==> config.mk <==
export PLATFORM = asap7
export DESIGN_NAME = alu_req_driver
export DESIGN_NICKNAME = d
export VERILOG_FILES = /design/src/rtl/alu_req_driver.sv
export SDC_FILE = /design/constraint.sdc
export NUM_CORES = 1
export LEC_CHECK = 0
export ABC_AREA = 1
export CORE_ASPECT_RATIO = 1.2
export CORE_MARGIN = 1
export CORE_UTILIZATION = 35
export CORNER = TC
export DETAILED_ROUTE_END_ITERATION = 16
export DONT_BUFFER_PORTS = 1
export SYNTH_ARGS = -nofsm -noshare
export SYNTH_HDL_FRONTEND = slang
export SYNTH_SLANG_ARGS = --single-unit
==> constraint.sdc <==
# times in ps, capacitances in fF
create_clock -name clock -period 370 [get_ports clock]
set_clock_uncertainty 5 [all_clocks]
set_input_delay 111 -clock clock [delete_from_list [all_inputs] [get_ports clock]]
set_output_delay 111 -clock clock [all_outputs]
set_load 5 [all_outputs]
==> src/rtl/alu_req_driver.sv <==
// alu_req_driver
//   Initiator side of the ALU operand/result interface. Operation requests
//   arrive over a valid/ready port and wait in a small circular FIFO. One
//   request at a time is issued to the combinational ALU. The result is
//   captured one cycle later and returned, in request order, over a
//   valid/ready response port.
//
// Parameters
//   DEPTH   request FIFO entries (power of two, >= 2)
//   CTRL_W  ALU control width
//   DATA_W  operand / result width
//
// Ports
//   clock, reset                 rising-edge clock, async active-low reset
//   req_valid/req_ready          request handshake (req_ready = !full)
//   req_ctrl, req_a, req_b       request payload
//   alu_ctrl, alu_a, alu_b       issue registers driving the ALU inputs
//   alu_result                   combinational ALU output
//   rsp_valid/rsp_ready          response handshake
//   rsp_result, rsp_ctrl         captured result and the ctrl that produced it
//   busy                         FIFO non-empty or FSM not IDLE
//   op_count                     completed-response counter (optional)
//
// Build option
//   ALU_REQ_DRIVER_OPCOUNT_EN    adds the op_count output and its counter
module alu_req_driver #(
    parameter int DEPTH  = 4,
    parameter int CTRL_W = 6,
    parameter int DATA_W = 32
) (
    input  logic              clock,
    input  logic              reset,
    input  logic              req_valid,
    output logic              req_ready,
    input  logic [CTRL_W-1:0] req_ctrl,
    input  logic [DATA_W-1:0] req_a,
    input  logic [DATA_W-1:0] req_b,
    output logic [CTRL_W-1:0] alu_ctrl,
    output logic [DATA_W-1:0] alu_a,
    output logic [DATA_W-1:0] alu_b,
    input  logic [DATA_W-1:0] alu_result,
    output logic              rsp_valid,
    input  logic              rsp_ready,
    output logic [DATA_W-1:0] rsp_result,
    output logic [CTRL_W-1:0] rsp_ctrl,
    output logic              busy
`ifdef ALU_REQ_DRIVER_OPCOUNT_EN
    ,
    output logic [31:0]       op_count
`endif
);

    localparam int PTR_W = $clog2(DEPTH);
    localparam int CNT_W = $clog2(DEPTH + 1);

    typedef struct packed {
        logic [CTRL_W-1:0] ctrl;
        logic [DATA_W-1:0] a;
        logic [DATA_W-1:0] b;
    } req_t;

    typedef enum logic [1:0] {IDLE, ISSUE, HOLD} state_t;

    req_t             mem [DEPTH];
    logic [PTR_W-1:0] wr_ptr, rd_ptr;
    logic [CNT_W-1:0] count;
    logic             fifo_empty, fifo_full;
    logic             push, pop, capture;
    state_t           state, state_nxt;

    assign fifo_empty = (count == '0);
    assign fifo_full  = (count == CNT_W'(DEPTH));
    // Ready depends on occupancy only, so a pop in the same cycle never
    // opens a slot for a push while full.
    assign req_ready  = !fifo_full;
    assign push       = req_valid && !fifo_full;

    // ---------------- request FIFO ----------------
    always_ff @(posedge clock) begin
        if (push) mem[wr_ptr] <= '{ctrl: req_ctrl, a: req_a, b: req_b};
    end

    // Pointers wrap naturally since DEPTH is a power of two.
    always_ff @(posedge clock or negedge reset) begin
        if (!reset) begin
            wr_ptr <= '0;
            rd_ptr <= '0;
            count  <= '0;
        end else begin
            if (push) wr_ptr <= wr_ptr + 1'b1;
            if (pop)  rd_ptr <= rd_ptr + 1'b1;
            case ({push, pop})
                2'b10:   count <= count + 1'b1;
                2'b01:   count <= count - 1'b1;
                default: ;
            endcase
        end
    end

    // ---------------- FSM ----------------
    always_ff @(posedge clock or negedge reset) begin
        if (!reset) state <= IDLE;
        else        state <= state_nxt;
    end

    always_comb begin
        state_nxt = state;
        case (state)
            IDLE:    if (!fifo_empty) state_nxt = ISSUE;
            ISSUE:   state_nxt = HOLD;
            HOLD:    if (rsp_ready) state_nxt = fifo_empty ? IDLE : ISSUE;
            default: state_nxt = IDLE;
        endcase
    end

    always_comb begin
        pop     = 1'b0;
        capture = 1'b0;
        case (state)
            IDLE:    pop     = !fifo_empty;
            ISSUE:   capture = 1'b1;
            HOLD:    pop     = rsp_ready && !fifo_empty;
            default: ;
        endcase
    end

    // Response is valid exactly while holding a captured result.
    assign rsp_valid = (state == HOLD);
    assign busy      = !fifo_empty || (state != IDLE);

    // ---------------- issue / capture registers ----------------
    // The alu_* registers only move on a pop, so the ALU inputs are stable
    // for the whole ISSUE cycle and keep the last op in IDLE/HOLD.
    always_ff @(posedge clock or negedge reset) begin
        if (!reset) begin
            alu_ctrl   <= '0;
            alu_a      <= '0;
            alu_b      <= '0;
            rsp_result <= '0;
            rsp_ctrl   <= '0;
        end else begin
            if (pop) begin
                alu_ctrl <= mem[rd_ptr].ctrl;
                alu_a    <= mem[rd_ptr].a;
                alu_b    <= mem[rd_ptr].b;
            end
            if (capture) begin
                rsp_result <= alu_result;
                rsp_ctrl   <= alu_ctrl;
            end
        end
    end

`ifdef ALU_REQ_DRIVER_OPCOUNT_EN
    logic [31:0] op_count_q;

    // Counts completed responses; wraps silently.
    always_ff @(posedge clock or negedge reset) begin
        if (!reset)                      op_count_q <= '0;
        else if (rsp_valid && rsp_ready) op_count_q <= op_count_q + 32'd1;
    end

    assign op_count = op_count_q;
`endif

endmodule

-- Yosys cells after proc, flatten, opt, wreduce, memory -nomap -nowiden
Memories as Yosys holds them, arrays and structs flattened. A register that Yosys moved wholly into a read port is not among the register bits.
Index checks and enable logic that the tools add are counted.
- add/sub/neg operators: 4
- eq/ne operators: 7
- multiplexer cells: 9
- reduce and logical (&&, ||, !) cells: 11
- operators by type and width (cell ; number):
    one-hot mux 2 bit (3 select lines) ; 1
    one-hot mux 3 bit (2 select lines) ; 1
    adder 2 x 1 -> 2 bit (second input constant) ; 2
    == test 2 x 1 -> 1 bit (second input constant) ; 2
    == test 2 bit (second input constant) ; 2
    2-to-1 mux 1 bit ; 4
    2-to-1 mux 2 bit ; 2
    nonzero test 2 bit ; 2
    adder 3 x 1 -> 3 bit (second input constant) ; 1
    == test 3 bit (second input constant) ; 1
    zero test 1 bit ; 3
    zero test 3 bit ; 1
    subtractor 3 x 1 -> 3 bit (second input constant) ; 1
    logical AND 1 bit ; 2
    zero test 2 bit ; 1
    inequality test 2 x 1 -> 1 bit (second input constant) ; 1
    inequality test 2 bit (second input constant) ; 1
    one-hot mux 1 bit (2 select lines) ; 1
    AND reduction 2 bit ; 1
    logical OR 1 bit ; 1
- flip-flop bits (word level): 47
- memory bits (writable): 280
- bits of input ports: 106
- logic and storage cells: 38
- memories: 1
- memories (name ; depth ; width ; read ports ; clocked after memory_dff ; wr ports ; RTL line ; text):
    mem ; 4 ; 70 ; 1 ; 1 ; 1 ; 64 ; req_t mem [DEPTH];

-- Longest topological paths before layout
Gate-level depths: netlist (run 1).
- word-level depth: 6
- gate-level depth with buffers: 8

-- Least setup slack after synthesis (run 1)
No wires, ideal clock.
- kind: input -> register
- start point: input rsp_ready
- end point: register alu_a[10], read port of mem
- setup time: 28.3 ps
- arrival: 276.4 ps
- data required time: 336.7 ps
- setup slack: 60.2 ps
- cell stages on the path: 6
- cells stage by stage: OAI21x1 -> INVx1 -> NAND2x1 -> BUFx2 -> BUFx2 -> OAI21x1
- word-level cells in the longest chain between the ends: 2
- ends and longest elaborated chain (what ; RTL line ; text):
    start, declared ; 43 ; input logic rsp_ready,
    logical AND 1 bit ; 122 ; HOLD: pop = rsp_ready && !fifo_empty;
    one-hot mux 1 bit (2 select lines) ; 119 ; case (state)
    end, declared ; 39 ; output logic [DATA_W-1:0] alu_a,
Every way passes these cells.
A chain may end at the register's enable or synchronous reset.

-- Worst setup path in the final report (run 1)
- start point: register count[1]
- end point: memory mem[3][24] (netlist bit)
- word-level cells in the longest chain between the ends: 5
- ends and longest elaborated chain (what ; RTL line ; text):
    start, declared ; 66 ; logic [CNT_W-1:0] count;
    start signal, assigned ; 93 ; 2'b10: count <= count + 1'b1;
    start signal, assigned ; 94 ; 2'b01: count <= count - 1'b1;
    == test 3 bit ; 72 ; assign fifo_full = (count == CNT_W'(DEPTH));
    zero test 1 bit ; 76 ; assign push = req_valid && !fifo_full;
    logical AND 1 bit ; 76 ;
    2-to-1 mux 1 bit ; 80 ; if (push) mem[wr_ptr] <= '{ctrl: req_ctrl, a: req_a, b: req_b};
    2-to-1 mux 1 bit (not written as such) ; 80 ;
    end, declared ; 64 ;
Every way passes these cells.

==> results of run 1 <==
kinds of logic after synthesis:
logic type	after synthesis	synth area share (%)
AO/OA/AOI/OAI	773	30.24
flip-flops	397	48.49
AND/OR/NAND/NOR	380	12.87
buffers and inverters	357	8.018
XOR/XNOR	6	0.3703
other	1	0.01683
worst max-delay path, stage by stage, from the launching register on:
cell	delay, ps
DFFASRHQNx1	69
NAND2x1	19
OAI21x1	45
BUFx3	32
BUFx6f	16
NOR2x2	16
BUFx12f	31
AO21x1	59
OAI21x1	10
repair_timing:
item                                    4_1_cts  5_1_grt
endpoints found under the setup margin        2       75
hold buffers                                  4        0
hold endpoints to repair                     44        0
resized for setup                             3       13
pin swaps                                     2       24
setup buffers                                 3       14
cloned                                        0        1
final cells by class:
| class | count | area (sq um) | area share [%] |
|---|---|---|---|
| clock buffers | 38 | 9.302 | 3.343 |
| clock inverters | 3 | 0.5249 | 0.1886 |
| inverters | 215 | 9.550 | 3.432 |
| multi-input cells | 1159 | 113.5 | 40.79 |
| flip-flops and latches | 397 | 126.0 | 45.28 |
| well taps | 220 | 6.415 | 2.305 |
| tie cells | 117 | 5.118 | 1.839 |
| repair buffers | 59 | 7.844 | 2.819 |
layout by cell type, fill, tap and decap left out, types with 16 or more instances in the layout:
cell type    instances
AO21x1             415
DFFHQNx1           280
NOR2x1             260
INVx1              211
OAI21x1            211
DFFASRHQNx1        117
TIEHIx1            117
AOI21x1            102
AND2x2              54
NAND2x1             53
BUFx3               33
OA22x2              27
BUFx16f             21
OA21x2              18
BUFx6f              16
registers in the layout, indices dropped and copies added, names as in the netlist:
register,count
mem,280
alu_a,32
alu_b,32
rsp_result,32
alu_ctrl,6
rsp_ctrl,6
count,3
rd_ptr,2
state,2
wr_ptr,2
routing by layer:
| metal | share of wire (%) | wire, microns |
|---|---|---|
| M7 | 0 | 0 |
| M6 | 0 | 0 |
| M5 | 4.9 | 275 |
| M4 | 8.2 | 460 |
| M3 | 49 | 2727 |
| M2 | 38 | 2152 |
metrics by stage:
| stage | TNS, ps | std cells |
|---|---|---|
| global placement | 0 | 2145 |
| finish | -784.2 | 2208 |
| detailed placement | 0 | 2145 |
| global route | -22.29 | 2208 |
| floorplan | 0 | 2030 |
| CTS | -6.278 | 2193 |
report_power, final:
part	internal, uW	total [uW]	switching [uW]
combinational	1460	3580	2120
sequential	2420	2830	409
clock	525	974	449
total	4400	7380	2980
worst paths after layout:
check                                               end  slack [ps]  cells after the start
worst max-delay path               mem[3][24]$_DFFE_PP_         -29                      8
worst min-delay path               mem[2][17]$_DFFE_PP_          13                      1
worst max register to register     mem[3][24]$_DFFE_PP_         -29                      8
worst min register to register    alu_b[18]$_DFFE_PN0P_          51                      1
max in group asynchronous          alu_a[2]$_DFFE_PN0P_         244                      1
min in group asynchronous       rsp_ctrl[3]$_DFFE_PN0P_          15                      1
==> flow_summary.ini, run 1 <==
[routing]
routed-via-count = 16024
wl_per_cell_microns = 2.543
routed_wl_mm = 5.616
drc = 0
vias_per_cell = 7.257
drtIter0Drc = 291
firstDrtPassIters = 4
ant_nets = 0

[global_routing]
grt_use_m2_pct = 16.95
top_usage_layer = M2
m4_usage_pct = 2.371
overflow = 0
grt_pass1_vias = 15144
m3_usage_pct = 15.81
track_usage_pct = 7.685
grt_pass1_wl_mm = 8.459
grt_max_degree = 159

[final_layout]
num_antenna_cells = 0
drive_gt1_share_pct = 11.12
fin_util_pct = 37.72
fin_area_sq_um = 278.3
area_growth_syn_to_layout_pct = 7.087
final_nets = 2078
nFillCells = 3399

[outcome]
failed_checks = negative setup slack
outcome = complete, but fails checks

[synth]
async_reset_ff_share_pct = 29.47
synth.cell_area_sq_um = 259.9
syn_inst = 1914
synth_top_area_share_pct = 31.42
synth_cell_type_count = 22
syn_avg_cell_area_sq_um = 0.1358
ys.flop_type = DFFHQNx1
yosysWarnings = 1
ys_ff_latch = 397
synth_seq_area_share_pct = 48.49
yosysMostFrequentCell = AO21x1
ys_top_cells_by_area = DFFHQNx1 (31%), DFFASRHQNx1 (17%), AO21x1 (14%)
synth_common_cells = AO21x1 (415), DFFHQNx1 (280), NOR2x1 (268), INVx1 (215), OAI21x1 (211)
synth_area_leader_cell = DFFHQNx1

[pwr]
vdd.ir_drop.worst_uv = 7250
powerDensity_mw_per_mm2 = 26530
p_total_uw = 7381
leakage_uw = 0.1989

[floorplanning]
io-pin-count = 217
die_x_microns = 26.87
core_sq_um = 737.7
num_rows = 110
die_area_sq_um = 855.9
die_y_microns = 31.85
initial_utilization_pct = 35.22

[clocking]
clk_path_buf_depth = 3
cts_sinks = 397
clk_pin_slew_ps = 21
clockRootBuffer = BUFx8
clk_latency_ps = 94
cts_max_level = 1
numCtsBuffers = 23
cts_tree = built

[worst_hold_path]
holdCritStartpoint = req_b[17]
min_path_type = in2reg

[timing]
period_share_pct = 107.7
relSlewSlack_pct = 8.200
hold_ws_ps = 13.12
layout_setup_ws_ps = -28.65
hold_viol = 0
rsz0062_at_grt = yes
worstMarginPinSlew_ps = 293.8
max_freq_mhz = 2508
period_needed_ps = 398.7
setup_viol = 42
finalMaxSlewViolations = 0

[setup_path]
end_kind = flop
worstPathMaxFanout = 80
crit_type = reg2reg
cp-start-kind = flop
cp.arrival_ps = 466
crit_path_start = count[1]$_DFFE_PN0P_
required_ps = 438
timing.rr.start = count[1]$_DFFE_PN0P_

[place]
place.gp.congestion = 0.5383
io_buffers = 0
placed_area_sq_um = 265.6
dp_hpwl_mm = 3.468
dp_slack_ps = 30.72

[run]
cap_violations = 0
Note: power is estimated with default switching activity, not from simulation.
==> run 2: changes to the inputs <==
Clock period 370 ps to 420 ps, I/O delays scaled along.
==> flow_summary.ini, run 2 (synthesis gave the netlist of run 1 again) <==
[routing]
ant_nets = 0
vias_per_cell = 7.337
routed_wl_mm = 5.484
drtIter0Drc = 326
routed-via-count = 16069
firstDrtPassIters = 4
wl_per_cell_microns = 2.504
drc = 0

[final_layout]
largest_register = mem
layout_common_cells = AO21x1 (415), DFFHQNx1 (280), NOR2x1 (268), INVx1 (212), OAI21x1 (211)
final_nets = 2060
final_common_cell = AO21x1
fin_util_pct = 37.33
largest_register_ffs = 280
area_growth_syn_to_layout_pct = 5.987
multiInputGateArea_sq_um = 113.0
drive_gt1_share_pct = 9.746
final_cells = 2190
num_antenna_cells = 0
nFillCells = 3357
ff_latch_area_sq_um = 126.0

[floorplanning]
initial_utilization_pct = 35.22
die_y_microns = 31.85
num_rows = 110
core_sq_um = 737.7
io-pin-count = 217
die_x_microns = 26.87
die_area_sq_um = 855.9

[pwr]
powerDensity_mw_per_mm2 = 23290
leakage_uw = 0.1955
vdd.ir_drop.worst_uv = 6634

[global_routing]
overflow = 0
grt_pass1_vias = 15027
grt_max_degree = 159
grt_pass1_wl_mm = 8.332
track_usage_pct = 7.525

[timing]
period_needed_ps = 401.8
period_share_pct = 95.68
setup_viol = 0
max_freq_mhz = 2489
hold_viol = 0
finalMaxSlewViolations = 0
relSlewSlack_pct = 10.73
hold_ws_ps = 6.018
rsz0062_at_grt = no
tns_ps = 0
worstMarginPinSlew_ps = 285.7

[clocking]
cts_max_level = 1
numCtsBuffers = 23
clk_pin_slew_ps = 17
cts_tree = built
cts-resized-gates = 0
clk_path_buf_depth = 3
cts_sinks = 397
clk_latency_ps = 97
clockRootBuffer = BUFx8

[setup_path]
worstPathCellList = NAND2x1 > INVx1 > NAND2x1
cp-start-kind = flop
crit_path_start = count[0]$_DFFE_PN0P_
worst_path_max_delay_cell = DFFASRHQNx1
crit_top_cell = NAND2x1
timing.rr.start = count[2]$_DFFE_PN0P_
rr_worst_depth = 5
slowest_delay_ps = 78
required_ps = 289
end_kind = primary output
worstPathMaxFanout = 4
crit_type = reg2out
cp.arrival_ps = 271

[place]
io_buffers = 0
dpl.cell_count = 2148
dp_hpwl_mm = 3.465
place.gp.congestion = 0.5385

[worst_hold_path]
min_path_type = in2async

[outcome]
outcome = finished, final reports clean

[run]
cap_violations = 0
[run 2: cell types whose count changed in the layout (fill, tap and decap cells not counted), moves of 2 or more]
cell / previous run / this run
BUFx10: 4 / 11
BUFx2: 8 / 5
BUFx24: 5 / 3
BUFx3: 33 / 17
BUFx4f: 3 / 0
BUFx8: 5 / 3
INVx2: 0 / 2
NOR2x1: 260 / 268
NOR2x2: 9 / 1
[run 2: repair_timing]
action	CTS	global route
hold buffers	0	1
setup buffers	0	0
endpoints found under the hold margin	0	6
[run 2: report_power, final]
group          switching (uW)  internal (uW)  total [uW]
Clock                     397            432         829
Combinational            1850           1250        3090
Sequential                362           2130        2490
[run 2: per-layer routing]
layer / wire [microns] / global-route usage (%)
M2: 2124 / 16.88
M3: 2627 / 15.54
M4: 455 / 1.947
M5: 275 / 2.337
M6: 0 / 0
M7: 0 / 0
[run 2: metrics by stage]
| stage | power [uW] | setup WS (ps) | cell area (sq um) |
|---|---|---|---|
| floorplan | 5316 | 95.24 | 264.9 |
| global placement | 5607 | 62.20 | 266.0 |
| finish | 6415 | 18.16 | 275.4 |
| detailed placement | 5646 | 59.07 | 266.0 |
| global route | 6661 | 2.625 | 275.4 |
| CTS | 6461 | 13.81 | 275.3 |
[run 2: worst paths after layout]
path | endpoint | slack [ps]
min in group clock | mem[2][58]$_DFFE_PP_ | 29
setup reg to reg | mem[1][26]$_DFFE_PP_ | 21
hold / removal | alu_a[21]$_DFFE_PN0P_ | 6
setup / recovery | req_ready | 18
max in group asynchronous | rd_ptr[0]$_DFFE_PN0P_ | 313
hold reg to reg | alu_a[9]$_DFFE_PN0P_ | 51
[run 2: layout make-up]
type                            instances  area share (%)
Tap cell                              220           2.329
Sequential cell                       397           45.75
Timing Repair Buffer                   41           2.208
Multi-Input combinational cell       1159           41.02
Clock inverter                          7          0.2700
Tie cell                              117           1.858
Inverter                              215           3.452
Clock buffer                           34           3.113
[run 2: worst max-delay path: cells and delay by family (launching register included)]
kind / cells / cell delay [ps]
buf+inv: 1 / 27
flops: 1 / 78
simple gates: 2 / 70
